**config.mk**
```make
export PLATFORM = ihp-sg13g2
export DESIGN_NAME = scan_seq_74138
export DESIGN_NICKNAME = d
export VERILOG_FILES = /design/src/rtl/scan_seq_74138.sv
export SDC_FILE = /design/constraint.sdc
export NUM_CORES = 1
export LEC_CHECK = 0
export BUFFER_PORTS_ARGS = -buffer_cell sg13g2_buf_4
export CAP_MARGIN = 15
export CORE_MARGIN = 20
export CORE_UTILIZATION = 40
export CTS_CLUSTER_SIZE = 7
export DETAILED_ROUTE_END_ITERATION = 10
export GPL_TIMING_DRIVEN = 0
export SLEW_MARGIN = 10
export SYNTH_ARGS = -nofsm -noshare
export SYNTH_HDL_FRONTEND = slang
export SYNTH_SLANG_ARGS = --single-unit
export TNS_END_PERCENT = 5
```
**constraint.sdc**
```tcl
create_clock -name clk_i -period 2.05 [get_ports clk_i]
set_input_delay 0.5125 -clock clk_i [delete_from_list [all_inputs] [get_ports clk_i]]
set_output_delay 0.5125 -clock clk_i [all_outputs]
set_load 0.02 [all_outputs]
```
**src/rtl/scan_seq_74138.sv**
```systemverilog
// Scan sequencer driving a 74138 3-to-8 decoder: per channel a blanking gap, then a dwell with enables on.
// Optional build macro SCAN_SEQ_GRAY_EN selects Gray-order channel stepping instead of binary order.
module scan_seq_74138 #(
    parameter int DWELL_CYCLES = 1000,
    parameter int BLANK_CYCLES = 2,
    parameter int NUM_CH       = 8
) (
    input  logic       clk_i,
    input  logic       rst_n_i,
    input  logic       start_i,
    input  logic       stop_i,
    input  logic       oneshot_i,
    output logic       select_a_o,
    output logic       select_b_o,
    output logic       select_c_o,
    output logic       g1_en_o,
    output logic       g2a_en_n_o,
    output logic       g2b_en_n_o,
    output logic [2:0] ch_o,
    output logic       busy_o,
    output logic       frame_done_o
);

    localparam logic [1:0] S_IDLE  = 2'd0;
    localparam logic [1:0] S_BLANK = 2'd1;
    localparam logic [1:0] S_DWELL = 2'd2;

    localparam int MAX_CYC = (DWELL_CYCLES > BLANK_CYCLES) ? DWELL_CYCLES : BLANK_CYCLES;
    localparam int CW      = $clog2(MAX_CYC + 1);

    localparam logic [CW-1:0] DWELL_LOAD = CW'(DWELL_CYCLES - 1);
    localparam logic [CW-1:0] BLANK_LOAD = CW'(BLANK_CYCLES - 1);
    localparam logic [2:0]    LAST_STEP  = 3'(NUM_CH - 1);

    generate
        if (BLANK_CYCLES < 2) begin : g_chk_blank
            $error("scan_seq_74138: BLANK_CYCLES must be >= 2");
        end
        if (DWELL_CYCLES < 1) begin : g_chk_dwell
            $error("scan_seq_74138: DWELL_CYCLES must be >= 1");
        end
        if (NUM_CH < 1 || NUM_CH > 8) begin : g_chk_num_ch
            $error("scan_seq_74138: NUM_CH must be in 1..8");
        end
    endgenerate

    // Physical decoder channel for a scan step; binary-to-Gray gives 0,1,3,2,6,7,5,4.
    function automatic logic [2:0] step_to_ch(input logic [2:0] step);
`ifdef SCAN_SEQ_GRAY_EN
        return step ^ {1'b0, step[2:1]};
`else
        return step;
`endif
    endfunction

    logic [1:0]    r_rst_sync;
    logic          w_rst_n;
    logic [1:0]    r_state;
    logic [CW-1:0] r_cnt;
    logic [2:0]    r_step;
    logic [2:0]    r_sel;
    logic          r_en;
    logic          r_busy;
    logic          r_frame_done;
    logic          r_stop_pend;
    logic          w_cnt_done;
    logic          w_last;
    logic          w_stop;

    // NOTE: reset asserts asynchronously but releases only after two clean clock edges,
    // so no state flop sees the release near an active edge.
    always_ff @(posedge clk_i or negedge rst_n_i) begin
        if (!rst_n_i) begin
            r_rst_sync <= 2'b00;
        end else begin
            r_rst_sync <= {r_rst_sync[0], 1'b1};
        end
    end

    assign w_rst_n    = r_rst_sync[1];
    assign w_cnt_done = (r_cnt == '0);
    assign w_last     = (r_step == LAST_STEP);
    assign w_stop     = r_stop_pend | stop_i;

    always_ff @(posedge clk_i or negedge w_rst_n) begin
        if (!w_rst_n) begin
            r_state      <= S_IDLE;
            r_cnt        <= '0;
            r_step       <= 3'd0;
            r_sel        <= 3'd0;
            r_en         <= 1'b0;
            r_busy       <= 1'b0;
            r_frame_done <= 1'b0;
            r_stop_pend  <= 1'b0;
        end else begin
            r_frame_done <= 1'b0;
            case (r_state)
                S_IDLE: begin
                    if (start_i && !stop_i) begin
                        r_state     <= S_BLANK;
                        r_step      <= 3'd0;
                        r_cnt       <= BLANK_LOAD;
                        r_busy      <= 1'b1;
                        r_stop_pend <= 1'b0;
                    end
                end
                S_BLANK: begin
                    if (stop_i) r_stop_pend <= 1'b1;
                    // Enables went off on the previous edge, so the select change is glitch-free.
                    if (r_cnt == BLANK_LOAD) r_sel <= step_to_ch(r_step);
                    if (w_cnt_done) begin
                        r_state <= S_DWELL;
                        r_cnt   <= DWELL_LOAD;
                        r_en    <= 1'b1;
                    end else begin
                        r_cnt <= r_cnt - 1'b1;
                    end
                end
                S_DWELL: begin
                    if (stop_i) r_stop_pend <= 1'b1;
                    if (w_cnt_done) begin
                        r_en <= 1'b0;
                        if (w_last) r_frame_done <= 1'b1;
                        // NOTE: non-blocking assignments to the same flop: the later one in
                        // this block wins, so leaving for IDLE always clears the pending stop.
                        if (w_stop || (w_last && oneshot_i)) begin
                            r_state     <= S_IDLE;
                            r_busy      <= 1'b0;
                            r_stop_pend <= 1'b0;
                        end else begin
                            r_state <= S_BLANK;
                            r_cnt   <= BLANK_LOAD;
                            r_step  <= w_last ? 3'd0 : r_step + 3'd1;
                        end
                    end else begin
                        r_cnt <= r_cnt - 1'b1;
                    end
                end
                default: begin
                    r_state <= S_IDLE;
                    r_en    <= 1'b0;
                    r_busy  <= 1'b0;
                end
            endcase
        end
    end

    assign select_a_o   = r_sel[0];
    assign select_b_o   = r_sel[1];
    assign select_c_o   = r_sel[2];
    assign ch_o         = r_sel;
    assign g1_en_o      = r_en;
    assign g2a_en_n_o   = ~r_en;
    assign g2b_en_n_o   = ~r_en;
    assign busy_o       = r_busy;
    assign frame_done_o = r_frame_done;

endmodule

```
# Yosys cells after proc, flatten, opt, wreduce, memory -nomap -nowiden
# Cells that the tools add are included.
[word_totals] reg_bits=24 in_bits=5 output_inout_bits=11
[op_classes] add_sub_neg=2 n_eq_ne=10 muxes=30 bitwise=4 n_reduce_logical=15
[ops] operator="$mux 10" n=4
[ops] operator="$pmux 10 s3" n=1
[ops] operator="$mux 1" n=13
[ops] operator="$mux 3" n=4
[ops] operator="$eq 10x1->1 const B" n=1
[ops] operator="$logic_not 10->1" n=1
[ops] operator="$ne 2x2->1 const B" n=5
[ops] operator="$sub 10x1->10 const B" n=1
[ops] operator="$pmux 1 s3" n=3
[ops] operator="$reduce_and 3->1" n=3
[ops] operator="$reduce_and 4->1" n=2
[ops] operator="$mux 2" n=3
[ops] operator="$pmux 2 s3" n=1
[ops] operator="$pmux 3 s2" n=1
[ops] operator="$reduce_and 2->1" n=2
[ops] operator="$add 3x1->3 const B" n=1
[ops] operator="$eq 3x3->1 const B" n=1
[ops] operator="$ne 3x3->1 const B" n=1
[ops] operator="$not 1->1" n=3
[ops] operator="$reduce_bool 3->1" n=1
[ops] operator="$eq 2x1->1 const B" n=1
[ops] operator="$eq 2x2->1 const B" n=1
[ops] operator="$logic_and 1x1->1" n=2
[ops] operator="$logic_not 2->1" n=1
[ops] operator="other kinds (4)" n=4

# Longest topological paths before layout
# Gate-level depths: netlist of the first run.
[logic_depth] ltp_word=6 ltp_mapped=6 depth_no_buf=5

# Worst setup path before layout of the first run
# Ideal clock, no wire load.
[synth_path] path_kind="input port to flip-flop" from="in stop_i" to="reg r_cnt[4]" arrival_time_ps=1106 required_time_ps=1927 setup_slack_ps=821 path_stages=5 cell_sequence="nand2b_1 -> a21oi_1 -> o21ai_1 -> o21ai_1 -> o21ai_1"
[synth_between] elab_chain_len=4 elab_cells_between_ends=7
[synth_lines] element="start: declaration" line="11" rtl="input logic stop_i,"
[synth_lines] element="$or 1x1->1 or $logic_not 1->1 (tied branches)" line="83, 99"
[synth_lines] element="$logic_or 1x1->1 or $logic_and 1x1->1 (tied branches)" line="126, 99"
[synth_lines] element="$ne 3x3->1 (no source line) or $ne 2x2->1 (tied branches)"
[synth_lines] element="$reduce_and 3->1 (no source line) *"
[synth_lines] element="end signal: assignment" line="116" rtl="r_cnt <= r_cnt - 1'b1;"
[synth_lines] element="end signal: assignment" line="136" rtl="r_cnt <= r_cnt - 1'b1;"
[synth_lines] element="end: declaration" line="59" rtl="logic [CW-1:0] r_cnt;"
# Every way passes the cells marked *; elsewhere a longest branch is shown, timed or not.
# A chain may end at the register's enable or synchronous reset.

# Worst setup path after layout of the first run
[layout_path] from="reg r_cnt[2]" to="reg r_cnt[2]"
[layout_between] elab_chain_len=3 elab_cells_between_ends=7
[layout_lines] element="$sub 10x1->10 or $logic_not 10->1 (tied branches)" line="116, 136, 81"
[layout_lines] element="$mux 10 (tied with other cells)" line="121" rtl="if (w_cnt_done) begin"
[layout_lines] element="$pmux 10 s3 or $reduce_and 3->1 (tied branches)"
# Parallel ways exist; a longest one is shown, timed or not.

==> summary.md, run 1 <==
| Metric | Value |
|---|---|
| Crit path arrival time | `1.44 ns` |
| Count leader, synth | `dfrbpq_1` |
| Total power | `0.00143 W` |
| Hold-fix buffers, CTS | `0` |
| Clock Latency Late Sink | `0.20 ns` |
| Critical Path Fanout Max | `8` |
| TAP cells | `0` |
| First-pass GRT wire length | `6350 microns` |
| Period minus WS final | `1.37 ns` |
| CTS Sinks | `24` |
| Final max-slew violation count | `0` |
| First-pass iteration count of the detailed router | `4` |
| Crit path capture type | `flip-flop` |
| Final antenna-violating net count | `0` |
| Initial antenna violation count | `0` |
| Port Buffers | `15` |
| Reg2Reg Depth | `7` |
| Post-synth top cells | `dfrbpq_1 (24), o21ai_1 (22), a21oi_1 (15)` |
| Grt ovf | `0` |
| Mapped Nets | `149` |
| Area leader, netlist | `dfrbpq_1` |
| CP Data Required Time | `2.12 ns` |
| Yosys top cell area share | `50.9%` |
| Slew headroom | `89.5%` |
| Worst Hold Path Cells | `0` |
| Max IR drop VDD | `8230 uV` |
| Die Y | `116 microns` |
| Grt Metal3 use | `6.41%` |
| Max clock buf depth | `2` |
| CTS clock-pin slew for the worst setup and hold paths | `0.04 ns` |
| Pins over their fanout limit | `0` |
| Max cap viols | `0` |
| Mean routed wirelength per cell | `22.2 microns` |
| Max Fclk | `729 MHz` |
| Unrepaired setup endpoints after global routing | `no` |
| Die ar. | `0.0135 sq mm` |
| Syn Inst Count | `144` |
| Ys Warns | `1` |
| Num CTS Buffers | `5` |
| # diodes | `0` |
| Via count | `1053` |
| Setup Buffers After CTS | `0` |
| Initial Util | `42.4%` |
| Grt Metal2 use | `11.1%` |
| DR vias/cell | `6.16` |
| Total routed wirelength | `3800 microns` |
| Post-CTS Resized | `0` |
| Io pins | `16` |
| Ranking of synthesized cells by area | `dfrbpq_1 (51%), o21ai_1 (8.6%), a21oi_1 (5.9%)` |
| Pin count of the biggest net entering global routing | `9` |
| GR peak layer | `Metal2` |
| HP Class | `reg -> reg` |
| Core Region | `0.00545 sq mm` |
| Status | `completed` |
| Number of global-route vias before repair | `1062` |
| Dpl hpwl | `2970 microns` |
| Drt initial violations | `51` |
| CTS root buf | `buf_4` |
| CTS tree | `done` |
| # setup viols final | `0` |
| Final hold violation count | `0` |
| Ys flop type | `dfrbpq_1` |
| Worst Skew | `0.00402 ns` |
| H-tree depth | `2` |
| Mean Syn Cell Area | `16.1 sq um` |
| Slew @ Worst Pin | `0.264 ns` |
| Final period utilization | `67.0%` |
| Number of distinct library cells after synthesis | `29` |
| Area Growth Syn to Fin | `14.8%` |
| Sequential area share after synthesis | `50.9%` |
| P_leak | `186 nW` |
| NumNets Final | `178` |
| Startpoint types | `flip-flop` |
| GR Util Metal4 | `0%` |
| Crit Path Category | `reg -> reg` |
| Die X | `116 microns` |
| DRC Markers | `0` |
| Gr usage total | `4.22%` |
| P per Cell Area | `541 mW/mm^2` |
| Row cnt | `19` |
| Routability cong. | `0.532` |
| Setup tns final | `0 ns` |
| Cell area after technology mapping | `0.00231 sq mm` |
| FF+latch count, synth | `24` |
| Share of layout cells above drive strength 1 | `15.8%` |
## where the power goes
part | total, W | switching, W | internal [W]
clock | 0.000189 | 0.0000985 | 0.0000899
combinational | 0.000387 | 0.000214 | 0.000173
sequential | 0.000858 | 0.0000706 | 0.000788
total | 0.00143 | 0.000383 | 0.00105
## worst max-delay path, stage by stage, from the launching register on
cell and delay, ns:
dfrbpq_1 0.22, nor4_2 0.21, nand3_1 0.12, buf_4 0.09, buf_1 0.15, o21ai_1 0.27, a21oi_1 0.08, a21oi_1 0.10
## sequential cells by signal, summed over array words and instances (netlist names)
| name | cells |
|---|---|
| r_state | 2 |
| frame_done_o | 1 |
| r_rst_sync | 2 |
| r_step | 3 |
| busy_o | 1 |
| r_stop_pend | 1 |
| g1_en_o | 1 |
| r_cnt | 10 |
| ch_o | 3 |
## cell usage in the layout, fill, tap and decap left out, drive strengths merged
master,count
a21oi,15
a22oi,3
nand4,1
buf,37
nor4,3
dfrbpq,24
or4,2
mux2,3
xor2,1
and2,2
inv,5
tiehi,1
nor3,4
and4,1
or3,1
nand3,6
nor2,10
nor2b,2
nand3b,2
a21o,3
o21ai,22
or2,4
nand2b,6
nand2,12
and3,1
## through the flow
step,instances,hold slack (ns),util (%),worst slack (ns),instance area (sq um)
floorplan,144,0.184,-,0.821,2310
global placement,159,0.187,46.4,0.555,2530
detailed placement,166,0.184,47.4,0.546,2580
CTS,171,0.197,48.7,0.699,2650
global route,171,0.200,48.7,0.559,2650
finish,171,0.196,48.7,0.677,2650
## metal layers
layer   vias to the layer above  wire length [microns]  share of wire (%)
Metal1                      578                      -                  -
Metal2                      463                   2090                 55
Metal3                       12                   1630                 43
Metal4                        0                     84                2.2
Metal5                        -                      0                  0
## final cells by class
| class | instances | area (sq um) |
|---|---|---|
| Inverter | 5 | 27.2 |
| Clock buffer | 5 | 72.6 |
| Multi-Input combinational cell | 104 | 1020 |
| Fill cell | 331 | 2790 |
| Buffer | 10 | 85.3 |
| Sequential cell | 24 | 1180 |
| Timing Repair Buffer | 22 | 269 |
| Tie cell | 1 | 7.26 |
## cells by family (layout without fill, tap and decap cells)
family	count (synthesis)	after routing	synth area share, %
other cells	1	1	0.314
mux	3	3	2.35
simple gates	57	57	23.4
compound gates	43	43	17.6
buf+inv	15	42	4.87
flops	24	24	50.9
xor+xnor	1	1	0.628
## final timing paths
check,start,end,slack (ns)
worst max-delay path,r_cnt[2],r_cnt[2],0.68
worst min-delay path,r_rst_sync[0],r_rst_sync[1],0.20
worst max register to register,r_cnt[2],r_cnt[2],0.68
worst min register to register,r_rst_sync[0],r_rst_sync[1],0.20
max in group asynchronous,r_rst_sync[1],frame_done_o,1.24
min in group asynchronous,rst_n_i,r_rst_sync[0],0.49
Power figures use the tool's default switching activity.
==> run 2, diff against run 1 <==
Clock period 2.05 ns to 1.31 ns, I/O delays scaled along.
==> summary.md, run 2 (synthesis gave the netlist of run 1 again) <==
| Metric | Value |
|---|---|
| Status | `completed` |
| Grt ovf | `0` |
| Final period utilization | `93.6%` |
| Period minus WS final | `1.23 ns` |
| Crit path launch | `r_cnt[9]` |
| Worst Hold Path Cells | `0` |
| Port Buffers | `15` |
| Setup slack, reg-to-reg | `0.08 ns` |
| DR vias/cell | `6.14` |
| Clock Latency Late Sink | `0.19 ns` |
| Slew headroom | `89.3%` |
| Total routed wirelength | `3880 microns` |
| HP Class | `reg -> reg` |
| Mean routed wirelength per cell | `22.3 microns` |
| Slew @ Worst Pin | `0.269 ns` |
| Startpoint types | `flip-flop` |
| DRC Markers | `0` |
| Pin count of the biggest net entering global routing | `9` |
| CTS Sinks | `24` |
| First-pass iteration count of the detailed router | `4` |
| Row cnt | `19` |
| Die ar. | `0.0135 sq mm` |
| Fin cells | `174` |
| Die Y | `116 microns` |
| # setup viols final | `0` |
| Worst Skew | `0.00377 ns` |
| Routability cong. | `0.532` |
| Core Region | `0.00545 sq mm` |
| Drt initial violations | `55` |
| Crit Path Category | `reg -> reg` |
| H-tree depth | `2` |
| Reg2Reg Depth | `8` |
| CTS root buf | `buf_4` |
| Crit path capture type | `flip-flop` |
| Area Growth Syn to Fin | `16.1%` |
| Final antenna-violating net count | `0` |
| Placed cells | `166` |
| NumNets Final | `181` |
| Initial Util | `42.4%` |
| Crit path arrival time | `1.29 ns` |
| Dpl hpwl | `2970 microns` |
| TAP cells | `0` |
| First-pass GRT wire length | `6420 microns` |
| CTS clock-pin slew for the worst setup and hold paths | `0.05 ns` |
| CTS tree | `done` |
| Via count | `1069` |
| Total power | `0.00227 W` |
| DR WL Metal4 | `105 microns` |
| Cell Area, Placed | `0.00258 sq mm` |
| Max clock buf depth | `2` |
| P per Cell Area | `847 mW/mm^2` |
| Max IR drop VDD | `12800 uV` |
| Max cap viols | `0` |
| Commonest cells after routing, fill and taps aside | `dfrbpq_1 (24), o21ai_1 (22), buf_4 (21), buf_1 (14), a21oi_1 (14)` |
| Metal2 wire length | `2130 microns` |
| Fin Hold WS | `0.196 ns` |
| Metal3 WL post-DR | `1650 microns` |
| Cell area after layout | `0.00268 sq mm` |
| Critical Path Fanout Max | `8` |
| Gr usage total | `4.26%` |
| Most common cell after layout, fill and taps aside | `dfrbpq_1` |
| P_leak | `185 nW` |
| Max Fclk | `816 MHz` |
| # diodes | `0` |
| Hold_sp | `r_rst_sync[0]` |
| Max reg flops | `10` |
| Share of layout cells above drive strength 1 | `17.2%` |
| Reg with most FFs | `r_cnt` |
| Die X | `116 microns` |
| Num CTS Buffers | `5` |
| Number of global-route vias before repair | `1070` |
| Io pins | `16` |
| Final max-slew violation count | `0` |
| R2R Path Start | `r_cnt[9]` |
| Final hold violation count | `0` |
| Initial antenna violation count | `0` |
| CP Data Required Time | `1.37 ns` |
| Pins over their fanout limit | `0` |
==> run 2: changes by cell type in the layout (fill, tap and decap cells not counted), sizes merged <==
cell / change
buf: +3
==> run 2: final timing paths <==
| kind | to |
|---|---|
| setup reg to reg | r_cnt[2] |
| min in group asynchronous | r_rst_sync[0] |
| max in group asynchronous | frame_done_o |
| setup / recovery | r_cnt[2] |
| hold reg to reg | r_rst_sync[1] |
| hold / removal | r_rst_sync[1] |
==> run 2: worst max-delay path, stage by stage, from the launching register on <==
cell,delay [ns]
dfrbpq_1,0.21
nor4_2,0.19
nand3_1,0.12
buf_4,0.10
buf_2,0.12
o21ai_1,0.12
buf_2,0.13
a21oi_1,0.04
a21oi_1,0.09
==> run 2: timing repair <==
action,4_1_cts,5_1_grt
endpoints found under the setup margin,5,7
setup buffers,1,2
hold buffers,0,0
resized for setup,0,2
pin swaps,1,2
==> run 2: power by group <==
group	switching, W	internal [W]
registers	0.000115	0.00123
logic	0.000347	0.000285
clock network	0.000152	0.000141
total	0.000614	0.00166
==> run 2: final cells by class <==
cell class,count,area [sq um]
buffer,10,85.3
clock buffer,5,72.6
fill,331,2760
inverter,5,27.2
multi-input combinational,104,1020
sequential,24,1180
tie,1,7.26
timing repair buffer,25,294
==> run 2: metrics by stage <==
stage | util, % | setup TNS [ns] | setup WS, ns
after floorplan | - | 0 | 0.266
after global placement | 46.4 | -0.000102 | -0.000102
after detailed placement | 47.4 | -0.127 | -0.0409
after CTS | 48.9 | 0 | 0.0177
after global routing | 49.3 | -0.0131 | -0.0115
final | 49.3 | 0 | 0.0839
==> run 2: metal layers <==
| metal | track usage (%) | up-vias | share of wire (%) |
|---|---|---|---|
| Metal5 | 0 | - | 0 |
| Metal1 | - | 583 | - |
| Metal4 | 0 | 0 | 2.7 |
| Metal2 | 11.2 | 468 | 55 |
| Metal3 | 6.43 | 18 | 42 |
==> run 3, diff against run 2 <==
Settings changed: ABC_AREA set to 1.
==> summary.md, run 3 <==
| Metric | Value |
|---|---|
| Mean routed wirelength per cell | `19.5 microns` |
| Mean Syn Cell Area | `14.6 sq um` |
| DR vias/cell | `5.68` |
| Pins over their fanout limit | `0` |
| Num CTS Buffers | `5` |
| Count leader, synth | `nand2_1` |
| Syn Inst Count | `150` |
| FF+latch count, synth | `24` |
| Initial Util | `43.8%` |
| Area Growth Syn to Fin | `17.6%` |
| Grt Metal2 use | `10.7%` |
| Ys flop type | `dfrbpq_1` |
| CTS clock-pin slew for the worst setup and hold paths | `0.05 ns` |
| Final antenna-violating net count | `0` |
| Layout fillers | `301` |
| Share of layout cells above drive strength 1 | `15.4%` |
| Area leader, netlist | `dfrbpq_1` |
| Place WS | `0.0118 ns` |
| Core Region | `0.00500 sq mm` |
| HP Class | `reg -> reg` |
| # setup viols final | `0` |
| GR peak layer | `Metal2` |
| Pin count of the biggest net entering global routing | `9` |
| Number of distinct library cells after synthesis | `18` |
| Cell area after technology mapping | `0.00219 sq mm` |
| Row cnt | `18` |
| Max Fclk | `855 MHz` |
| Gr usage total | `4.24%` |
| Post-synth top cells | `nand2_1 (44), dfrbpq_1 (24), inv_1 (18)` |
| Final hold violation count | `0` |
| NumNets Final | `189` |
| Number of global-route vias before repair | `1059` |
| Placed cells | `171` |
| Period minus WS final | `1.17 ns` |
| H-tree depth | `2` |
| Final WS setup | `0.141 ns` |
| P_leak | `162 nW` |
| Fin Hold WS | `0.200 ns` |
| Crit path arrival time | `1.23 ns` |
| Grt Metal3 use | `6.73%` |
| Final max-slew violation count | `0` |
| Sequential area share after synthesis | `53.7%` |
| First-pass iteration count of the detailed router | `4` |
| Clock Latency Late Sink | `0.19 ns` |
| Clock share of power | `23.0%` |
| Drt initial violations | `60` |
| TAP cells | `0` |
| Total power | `0.00125 W` |
| Crit Path Category | `reg -> reg` |
| DRC Markers | `0` |
| Crit path capture type | `flip-flop` |
| Final period utilization | `89.2%` |
| CTS Sinks | `24` |
| Comb pwr share | `1.5%` |
| First-pass GRT wire length | `6000 microns` |
| P_int | `0.00109 W` |
| Io pins | `16` |
| Max IR drop VDD | `3710 uV` |
| # diodes | `0` |
| Slew @ Worst Pin | `0.226 ns` |
| Status | `completed` |
| Die ar. | `0.0130 sq mm` |
| P_sw | `0.000159 W` |
| Die Y | `114 microns` |
| CP Data Required Time | `1.37 ns` |
| Mapped Nets | `155` |
| Port Buffers | `15` |
| P per Cell Area | `487 mW/mm^2` |
| Yosys top cell area share | `53.7%` |
| Hold-fix buffers, CTS | `0` |
| GR Util Metal4 | `0%` |
| Max clock buf depth | `2` |
| Die X | `114 microns` |
| Max reg flops | `10` |
| Startpoint types | `flip-flop` |
| Max cap viols | `0` |
| Most common cell after layout, fill and taps aside | `nand2_1` |
| CTS tree | `done` |
| Commonest cells after routing, fill and taps aside | `nand2_1 (44), dfrbpq_1 (24), buf_4 (20), inv_1 (18), o21ai_1 (17)` |
| CTS root buf | `buf_4` |
| Ranking of synthesized cells by area | `dfrbpq_1 (54%), nand2_1 (15%), o21ai_1 (7.0%)` |
| Part of the power in registers | `75.5%` |
| Switching share of power | `12.7%` |
| Critical Path Fanout Max | `8` |
| Slew headroom | `91.0%` |
| Unrepaired setup endpoints after global routing | `no` |
| Total routed wirelength | `3550 microns` |
| Grt ovf | `0` |
| Ys Warns | `1` |
| Worst Skew | `0.00471 ns` |
| Setup tns final | `0 ns` |
| Reg with most FFs | `r_cnt` |
| Dpl hpwl | `2770 microns` |
| Via count | `1033` |
| Fin cells | `182` |
| Routability cong. | `0.504` |
| Initial antenna violation count | `0` |
## run 3: cell types whose count changed after synthesis, sizes merged, moves of 3 or more
cell / previous run / this run
nand2: 12 / 46
or2: 4 / 0
inv: 5 / 18
o21ai: 22 / 17
nor4: 3 / 0
mux2: 3 / 0
a21oi: 15 / 6
a21o: 3 / 0
nand2b: 6 / 0
buf: 10 / 4
xnor2: 0 / 3
a22oi: 3 / 0
## run 3: cell type report
class / count / area (sq um) / share of cell area [%]
Inverter: 18 / 98.0 / 3.80
Buffer: 4 / 29.0 / 1.13
Tie cell: 1 / 7.26 / 0.282
Clock buffer: 5 / 72.6 / 2.82
Multi-Input combinational cell: 103 / 884 / 34.3
Timing Repair Buffer: 27 / 310 / 12.0
Sequential cell: 24 / 1180 / 45.6
## run 3: critical path, cell delays in order, from the launching register on
cell and delay, ns:
dfrbpq_1 0.21, nor2_1 0.07, nand2_1 0.06, nor2b_2 0.09, nand3_1 0.12, nor2_2 0.11, nand2_1 0.07, nand2_1 0.06
buf_2 0.13, nand2_1 0.07, o21ai_1 0.04
## run 3: timing repair
item	in CTS	in global routing
pin swaps	1	1
gates resized for setup	0	3
setup endpoints to repair	1	8
setup buffers	3	3
## run 3: power by group through the flow
stage / clock (W) / sequential, W / combinational [W]
after CTS: 0.000298 / 0.000946 / 0.0000198
after global placement: 0 / 0.000966 / 0.00000831
after global routing: 0.000323 / 0.000945 / 0.0000217
after floorplan: 0 / 0.000964 / 0.00000116
final: 0.000288 / 0.000947 / 0.0000193
after detailed placement: 0 / 0.000958 / 0.0000196
## run 3: per-layer routing
metal | up-vias | part of all wire (%) | wire, microns
Metal1 | 555 | - | -
Metal2 | 445 | 52 | 1860
Metal3 | 33 | 44 | 1550
Metal4 | 0 | 3.9 | 140
Metal5 | - | 0 | 0
## run 3: cell families after synthesis
logic type / share of synthesized area [%]
other cells: 0.331
buf+inv: 5.80
compound gates: 9.53
flops: 53.7
simple gates: 27.3
xor+xnor: 3.31
## run 3: path summary, 6_finish.rpt
check	from	end	depth (start not counted)	slack (ns)
hold reg to reg	r_rst_sync[0]	r_rst_sync[1]	0	0.20
setup / recovery	r_cnt[5]	r_cnt[3]	10	0.14
max in group asynchronous	r_rst_sync[1]	g1_en_o	2	0.59
min in group asynchronous	rst_n_i	r_rst_sync[1]	1	0.31
setup reg to reg	r_cnt[5]	r_cnt[3]	10	0.14
hold / removal	r_rst_sync[0]	r_rst_sync[1]	0	0.20
## run 3: per-stage QoR
stage               utilization (%)  cell area (sq um)
finish                         51.6               2580
global route                   51.6               2580
CTS                            51.0               2550
detailed placement             49.1               2450
global placement               48.2               2410
floorplan                         -               2190
